$ cat config.mk
export PLATFORM = ihp-sg13g2
export DESIGN_NAME = hidden_layer_sampler
export DESIGN_NICKNAME = d
export VERILOG_FILES = /design/src/rtl/rbm_pkg.sv /design/src/rtl/rbm_lfsr16.sv /design/src/rtl/hidden_layer_sampler.sv
export SDC_FILE = /design/constraint.sdc
export NUM_CORES = 1
export LEC_CHECK = 0
export ABC_AREA = 1
export BUFFER_PORTS_ARGS = -buffer_cell sg13g2_buf_2
export CAP_MARGIN = 20
export CORE_MARGIN = 22
export CORE_UTILIZATION = 57
export DETAILED_ROUTE_END_ITERATION = 7
export GPL_TIMING_DRIVEN = 0
export MAX_ROUTING_LAYER = Metal4
export PLACE_DENSITY = 0.77
export REMOVE_ABC_BUFFERS = 1
export SYNTH_ARGS = -nofsm -noshare
export SYNTH_HDL_FRONTEND = slang
export SYNTH_SLANG_ARGS = --single-unit
$ cat constraint.sdc
create_clock -name clk -period 2.1 [get_ports clk]
set_input_delay 0.105 -clock clk [delete_from_list [all_inputs] [get_ports clk]]
set_output_delay 0.105 -clock clk [all_outputs]
set_load 0.01 [all_outputs]
$ cat src/rtl/rbm_pkg.sv
// Shared RBM definitions: FSM encodings used by both Gibbs half-steps,
// accumulator sizing and the LFSR polynomial/seed.
package rbm_pkg;

  typedef enum logic [2:0] {
    ST_IDLE    = 3'b000,
    ST_MAC     = 3'b001,
    ST_BIAS    = 3'b010,
    ST_SIGMOID = 3'b011,
    ST_COMPARE = 3'b100,
    ST_DONE    = 3'b110
  } rbm_state_e;

  // x^16+x^14+x^13+x^11+1 on a left-shifting register -> bits 15,13,12,10
  localparam logic [15:0] LFSR_TAPS = 16'hB400;
  localparam logic [15:0] LFSR_SEED = 16'hACE1;

  function automatic int acc_w(input int n, input int nv);
    return n + $clog2(nv) + 1;
  endfunction

endpackage

$ cat src/rtl/rbm_lfsr16.sv
// 16-bit Fibonacci LFSR, shifts left with feedback into bit 0 on each adv.
module rbm_lfsr16
  import rbm_pkg::*;
(
  input  logic        clk,
  input  logic        reset_n,
  input  logic        adv,
  input  logic [15:0] seed,
  output logic [15:0] q
);

  logic [15:0] q_q, q_d;

  always_comb begin
    q_d = q_q;
    if (adv) q_d = {q_q[14:0], ^(q_q & LFSR_TAPS)};
  end

  always_ff @(posedge clk or negedge reset_n) begin
    if (!reset_n) q_q <= seed;
    else          q_q <= q_d;
  end

  assign q = q_q;

endmodule

$ cat src/rtl/hidden_layer_sampler.sv
// RBM up-pass: per hidden unit, MAC over the binary visible vector, add bias,
// hard sigmoid, then sample against a fixed or LFSR threshold.
module hidden_layer_sampler
  import rbm_pkg::*;
#(
  parameter int          NV            = 16,
  parameter int          NH            = 16,
  parameter int          N             = 8,
  parameter int          FRAC_SH       = 2,
  parameter int          DETERMINISTIC = 0,
  parameter logic [15:0] SEED          = LFSR_SEED
) (
  input  logic                             clk,
  input  logic                             reset_n,
  input  logic                             start,
  input  logic [NV-1:0]                    v_in,
  output logic                             w_rd_en,
  output logic [$clog2(NH)+$clog2(NV)-1:0] w_addr,
  input  logic [N-1:0]                     w_rdata,
  output logic [$clog2(NH)-1:0]            b_addr,
  input  logic [N-1:0]                     b_rdata,
  output logic                             system_done,
  output logic [NH-1:0]                    h_out,
  output logic [2:0]                       state_display
);

  localparam int JW = $clog2(NH);
  localparam int IW = $clog2(NV);
  localparam int KW = IW + 1;
  localparam int AW = acc_w(N, NV);

  rbm_state_e            state_q, state_d;
  logic [NV-1:0]         v_q, v_d;
  logic signed [AW-1:0]  acc_q, acc_d;
  logic [JW-1:0]         j_q, j_d;
  logic [KW-1:0]         k_q, k_d;
  logic [7:0]            p_q, p_d;
  logic [NH-1:0]         h_q, h_d;
  logic                  lfsr_adv;
  logic [15:0]           lfsr_q;

  logic signed [AW-1:0]  w_ext, b_ext, x;
  logic signed [AW:0]    s;
  logic [IW-1:0]         k_prev;
  logic [7:0]            thr;

  assign w_ext  = {{(AW-N){w_rdata[N-1]}}, w_rdata};
  assign b_ext  = {{(AW-N){b_rdata[N-1]}}, b_rdata};
  assign x      = acc_q >>> FRAC_SH;
  assign s      = {x[AW-1], x} + (AW+1)'(128);
  assign k_prev = IW'(k_q - KW'(1));
  assign thr    = (DETERMINISTIC != 0) ? 8'd128 : lfsr_q[7:0];

  rbm_lfsr16 u_lfsr (
    .clk     (clk),
    .reset_n (reset_n),
    .adv     (lfsr_adv),
    .seed    (SEED),
    .q       (lfsr_q)
  );

  always_comb begin
    state_d  = state_q;
    v_d      = v_q;
    acc_d    = acc_q;
    j_d      = j_q;
    k_d      = k_q;
    p_d      = p_q;
    h_d      = h_q;
    w_rd_en  = 1'b0;
    lfsr_adv = 1'b0;
    case (state_q)
      ST_IDLE, ST_DONE: begin
        if (start) begin
          v_d     = v_in;
          h_d     = '0;
          acc_d   = '0;
          j_d     = '0;
          k_d     = '0;
          state_d = ST_MAC;
        end
      end
      ST_MAC: begin
        w_rd_en = (k_q < KW'(NV));
        // read data trails the address by one cycle, so slot k adds W[j][k-1]
        if (k_q != '0 && v_q[k_prev]) acc_d = acc_q + w_ext;
        k_d = k_q + KW'(1);
        if (k_q == KW'(NV)) state_d = ST_BIAS;
      end
      ST_BIAS: begin
        acc_d   = acc_q + b_ext;
        state_d = ST_SIGMOID;
      end
      ST_SIGMOID: begin
        if (s < 0)        p_d = 8'd0;
        else if (s > 255) p_d = 8'd255;
        else              p_d = s[7:0];
        state_d = ST_COMPARE;
      end
      ST_COMPARE: begin
        h_d[j_q] = (p_q > thr);
        lfsr_adv = (DETERMINISTIC == 0);
        if (j_q == JW'(NH-1)) begin
          state_d = ST_DONE;
        end else begin
          j_d     = j_q + JW'(1);
          acc_d   = '0;
          k_d     = '0;
          state_d = ST_MAC;
        end
      end
      default: state_d = ST_IDLE;
    endcase
  end

  always_ff @(posedge clk or negedge reset_n) begin
    if (!reset_n) begin
      state_q <= ST_IDLE;
      v_q     <= '0;
      acc_q   <= '0;
      j_q     <= '0;
      k_q     <= '0;
      p_q     <= '0;
      h_q     <= '0;
    end else begin
      state_q <= state_d;
      v_q     <= v_d;
      acc_q   <= acc_d;
      j_q     <= j_d;
      k_q     <= k_d;
      p_q     <= p_d;
      h_q     <= h_d;
    end
  end

  assign w_addr        = {j_q, k_q[IW-1:0]};
  assign b_addr        = j_q;
  assign system_done   = (state_q == ST_DONE);
  assign h_out         = h_q;
  assign state_display = state_q;

endmodule

======== Word level (Yosys, flattened, before mapping) ========
Cells that the tools add are included.
storage, ports and cells
  word-level logic and storage cells ...... 72
  input port bits ......................... 35
  register bits after elaboration ......... 81
operators by class
  multiplexer cells ....................... 25
  add/subtract/negate cells ............... 6
  $lt $le $gt $ge ......................... 7
  reduce and logical (&&, ||, !) cells .... 15
  equal/unequal tests ..................... 11
operators with widths
  kind                                                                   count
  13-bit case mux with 4 select lines                                    1
  13-bit 2-to-1 mux                                                      3
  16-bit case mux with 2 select lines                                    1
  13-bit by 8-bit adder with 13-bit output                               2
  16-bit bitwise mux                                                     1
  16-bit 2-to-1 mux                                                      1
  8-bit 2-to-1 mux                                                       2
  16-bit parity                                                          1
  3-bit case mux with 5 select lines                                     1
  5-bit case mux with 3 select lines                                     1
  11-bit by 9-bit adder with 12-bit output, second input constant        1
  12-bit by 9-bit > comparator with 1-bit output, second input constant  1
  12-bit by 1-bit < comparator with 1-bit output, second input constant  1
  4-bit by 5-bit < comparator with 1-bit output, second input constant   2
  5-bit 2-to-1 mux                                                       2
  3-bit 2-to-1 mux                                                       3
  8-bit > comparator                                                     1
  4-bit 2-to-1 mux                                                       2
  2-bit inequality test, second input constant                           4
  4-bit case mux with 2 select lines                                     1
  3-bit by 2-bit equality test with 1-bit output, second input constant  2
  3-bit equality test, second input constant                             2
  2-bit AND reduction                                                    3
  3-bit AND reduction                                                    2
  other kinds (19)                                                       23

======== Logic depth before layout (Yosys ltp) ========
Gate-level depths: netlist of run 1.
  depth after elaboration ................. 6
  depth in mapped cells ................... 25
  mapped depth without buffers ............ 24

======== Worst setup path after synthesis of run 1 ========
No wires, ideal clock.
  path kind ............................... register -> register
  start ................................... register state_q[2], in the netlist state_display[2]
  end ..................................... register acc_q[12]
  setup time .............................. 117 ps
  cell stages (with the launch flop) ...... 25
  data required time ...................... 1983 ps
  path buffers ............................ 1
  path slack .............................. 288 ps
  data arrival time ....................... 1696 ps
  cell sequence ........................... dfrbpq_1 -> nor2_2 -> nand2_2 -> buf_4 -> nand2_2 -> nand3_1 -> o21ai_1 -> nand2_2 -> nand2_2 -> nand2_2 -> nand2_2 -> nand2_2 -> nand2_2 -> nand2_2 -> nand2_2 -> nand3_1 -> nand2_2 -> nand2_2 -> nand2_2 -> nand3_1 -> nand2_2 -> nand2_2 -> nand2_2 -> nand2_2 -> nand2_2
between the ends
  longest elaborated chain between the ends .. 4
ends and longest elaborated chain
  element                                                                       line                         source
  from (decl)                                                                   hidden_layer_sampler.sv:32   rbm_state_e state_q, state_d;
  from (signal assigned)                                                        hidden_layer_sampler.sv:126  state_q <= state_d;
  3-bit equality test / 3-bit zero test (equally long branches)                 hidden_layer_sampler.sv:72   case (state_q)
  2-bit OR reduction                                                            hidden_layer_sampler.sv:72
  4-bit nonzero test (no line) / 2-bit inequality test (equally long branches)  --
  4-bit AND reduction (no line)                                                 --
  to (signal assigned)                                                          hidden_layer_sampler.sv:120  acc_q <= '0;
  to (signal assigned)                                                          hidden_layer_sampler.sv:128  acc_q <= acc_d;
  to (decl)                                                                     hidden_layer_sampler.sv:34   logic signed [AW-1:0] acc_q, acc_d;
Parallel ways exist; a longest one is shown, timed or not.
A chain may end at the register's enable or synchronous reset.

======== Final worst setup path of run 1 ========
Ends and elaborated chain as after synthesis.

==> run summary, run 1 <==
Max cap viols: 0
Top sig layer: Metal4
Setup Viol. Count Final: 0
WL Metal3: 6600 microns
Mean Syn Cell Area: 14.9 sq um
Setup crit start kind: register
Max transition margin: 0.888
Crit path DAT: 2220 ps
Clock Sink Count: 81
Layout area overhead: 19.9%
CTS root buf: buf_4
First-pass GRT wire length: 24,000 microns
Compound-Gate Fraction of Synth Area: 0.136
Total power per unit cell area: 692 nW/um^2
Simple-Gate Fraction of Synth Area: 0.212
CTS tree: done
Final slew viol count: 0
Final Power: 0.00651 W
Fill count: 641
DP Wirelength: 11,300 microns
Final Hold Viols: 0
Fmax: 500 MHz
Initial antenna violation count: 0
Routability congestion estimate: 0.686
Metal4 WL post-DR: 493 microns
Leak: 301 nW
Drt via density: 5.72
Share of post-route cells with drive strength above 1: 0.178
Post-route DRC: 0
Metal2 wire length: 7850 microns
Port bufs: 67
Predominant post-synthesis flop cell: dfrbpq_1
Final setup TNS: 0 ps
Total Routed Length: 14,900 microns
Final non-filler cell area: 9410 sq um
Clk slew on worst S/H paths: 40 ps
Final period demand of the worst path: 2000 ps
Maximum vdd drop: 7.52 mV
N_taps: 0
Clock Skew: 6.14 ps
Tcrit/Tclk final: 0.953
Post-route antenna net violation count: 0
Status: finished with violations
TritonRoute pass-1 iters: 4
Total Die Area: 26,000 sq um
Die Y: 161 microns
Crit Path Max Fanout: 5
Register area share after synthesis: 0.505
Vias in the first global route: 3,748
Ys Warns: 1
Total Routing Usage GR: 0.112
Initial Util: 0.591
Worst-margin pin slew: 281 ps
Nets: 690
Initial drt markers: 249
Crit end category: register
RSZ-0062 raised after global routing: yes
Failing checks: max-fanout violations
Mapped Cells: 528
Fin cells: 668
Post-synthesis mux area share: 0.0416
Site row count: 30
Grt ovf: 0
Diode count: 0
Placed cells: 605
Via count: 3,818
XOR/XNOR Fraction of Synth Area: 0.0314
DP Area: 8520 sq um
DR WL/cell: 22.4 microns
Total CTS buffers: 17
H-tree depth: 4
Maximum clock path buffer count: 2
Synth unique cells: 26
Crit path kind: reg2reg
Worst EP required: 2320 ps
I/O Pins: 68
HP Class: in2reg
Clock latency at the later pin of the worst-skew pair: 340 ps
Die Wd: 161 microns
Pin count of the biggest net entering global routing: 17
Synth Cell Area: 7850 sq um
CORE AREA: 13,300 sq um
Synth Register Bits: 81
Largest family of logic cells by synthesized area: simple AND/OR/NAND/NOR gates
Max-fanout violation count: 1
[power breakdown]
part / switching [W] / internal [W]
logic: 0.00134 / 0.000969
registers: 0.000285 / 0.00289
clock network: 0.000423 / 0.000596
[sequential cells by signal, indices dropped and copies added (netlist names)]
register       count
v_q               16
u_lfsr.q          16
b_addr             4
acc_q             13
h_out             16
state_display      3
k_q                5
p_q                8
[layout by cell type, fill, tap and decap left out, drive strengths merged]
cell type and n:
nand4 5, a22oi 8, inv 87, a221oi 1, nand3 23, nand3b 2, dfrbpq 81, o21ai 77
buf 133, a21o 3, or2 1, nand2 69, nor3 5, xnor2 16, nor2 74, dlygate4sd3 16
nand2b 16, xor2 1, a21oi 25, nor2b 7, mux2 18
[kinds of logic after synthesis]
logic type	count (synthesis)
simple gates	202
xor+xnor	17
buf+inv	96
compound gates	114
mux	18
flops	81
[metal layers]
layer | vias up | global-route usage
Metal1 | 2039 | -
Metal2 | 1671 | 0.206
Metal3 | 108 | 0.125
Metal4 | 0 | 0
Metal5 | - | -
[synth_stat cells, types with 16 or more instances]
library cell | n | area (sq um)
a21oi_1 | 25 | 227
buf_1 | 21 | 152
dfrbpq_1 | 81 | 3970
inv_1 | 71 | 386
mux2_1 | 18 | 327
nand2_1 | 50 | 363
nand2_2 | 19 | 207
nand2b_1 | 16 | 145
nand3_1 | 23 | 209
nor2_1 | 73 | 530
o21ai_1 | 77 | 699
xnor2_1 | 16 | 232
[worst max-delay path: stages, from the launching register on]
cell and delay, ps:
dfrbpq_2 200, nor2_2 80, nand2_2 90, buf_8 100, nand2_2 30, nand3_1 130
o21ai_1 170, nand2_2 90, nand2_2 50, nand2_2 60, nand2_2 40, nand2_2 50
nand2_2 50, nand2_2 50, nand2_2 40, nand3_1 140, nand2_2 80, nand2_2 50
nand2_2 40, nand3_1 120, nand2_2 60, nand2_2 50, nand2_2 40, nand2_2 50
nand2_2 30
[area by class of cell]
| cell class | count | area [sq um] | share of cell area |
|---|---|---|---|
| clock buffer | 17 | 392 | 0.0416 |
| timing repair buffer | 132 | 1260 | 0.133 |
| multi-input combinational | 351 | 3310 | 0.352 |
| sequential | 81 | 3970 | 0.422 |
| clock inverter | 15 | 81.6 | 0.00867 |
| inverter | 72 | 396 | 0.0420 |
[repair_timing]
action	4_1_cts	5_1_grt
setup buffers	1	14
endpoints found under the hold margin	16	0
hold buffers	16	0
gates resized for setup	5	11
pin swaps	1	6
setup endpoints to repair	12	13
[per-stage QoR]
stage,hold slack (ps),setup slack (ps),utilization
2_1_floorplan,202,-760,-
3_3_place_gp,255,-1690,0.623
3_5_place_dp,262,-201,0.642
4_1_cts,28.8,26.6,0.698
5_1_grt,39.8,-65.6,0.709
6_report,52.4,99.5,0.709
[path summary, 6_finish.rpt]
kind / start / to / slack (ps) / depth (start not counted)
hold reg to reg: u_lfsr.q[11]$_DFFE_PN1P_ / u_lfsr.q[12]$_DFFE_PN0P_ / 270 / 1
max in group asynchronous: reset_n / p_q[0]$_DFFE_PN0P_ / 1370 / 4
min in group asynchronous: reset_n / p_q[1]$_DFFE_PN0P_ / 160 / 2
setup / recovery: state_display[2]$_DFFE_PN0P_ / acc_q[12]$_DFFE_PN0P_ / 100 / 24
hold / removal: start / state_display[0]$_DFFE_PN0P_ / 50 / 5
setup reg to reg: state_display[2]$_DFFE_PN0P_ / acc_q[12]$_DFFE_PN0P_ / 100 / 24
Note: power is estimated with default switching activity, not from simulation.
==> inputs of run 2 (changes only) <==
--- a/config.mk
+++ b/config.mk
@@ -8,13 +8,11 @@
 export ABC_AREA = 1
 export BUFFER_PORTS_ARGS = -buffer_cell sg13g2_buf_2
 export CAP_MARGIN = 20
-export CORE_MARGIN = 22
-export CORE_UTILIZATION = 57
 export DETAILED_ROUTE_END_ITERATION = 7
 export GPL_TIMING_DRIVEN = 0
 export MAX_ROUTING_LAYER = Metal4
-export PLACE_DENSITY = 0.77
 export REMOVE_ABC_BUFFERS = 1
 export SYNTH_ARGS = -nofsm -noshare
 export SYNTH_HDL_FRONTEND = slang
+export SYNTH_HIERARCHICAL = 1
 export SYNTH_SLANG_ARGS = --single-unit
==> run 2 against run 1 <==
The flow now stops in 1_2_yosys.
==> run summary, run 2 <==
Yosys cell count: 480
Top cells by count, synth: nand2_1, dfrbpq_1, o21ai_1, inv_1, nand3_1
Count leader, synth: nand2_1
Status: aborted with a tool error
Ys Warns: 0 (-1)
Synth unique cells: 28 (+7.7%)
Run Error: ERROR: Found 16 problems in 'check -assert'.
Predominant post-synthesis flop cell: dfrbpq_1
Synth Register Bits: 65 (-20%)
Synth area leaders: dfrbpq_1, nand2_1, o21ai_1
Exit stage: 1_2_yosys
Top-area cell type share of the netlist area: 0.467 (-0.0382)
Yosys Chip Area: 6810 sq um
Synth area leader: dfrbpq_1
Register area share after synthesis: 0.467 (-0.0382)
==> run 2: cell count changes after synthesis, moves of 3 or more <==
cell,before,now
a21oi_1,25,11
nand2b_1,16,13
nor2_1,73,29
nand2_1,50,80
inv_1,71,56
nand2_2,19,10
o21ai_1,77,62
nand3_1,23,54
dfrbpq_1,81,65
==> run 2: cell families after synthesis <==
logic type | after synthesis | synth area share
buffers and inverters | 83 | 0.0751
AND/OR/NAND/NOR | 213 | 0.261
AO/OA/AOI/OAI | 84 | 0.116
flip-flops | 65 | 0.467
multiplexers | 16 | 0.0426
other | 2 | 0.00213
XOR/XNOR | 17 | 0.0362
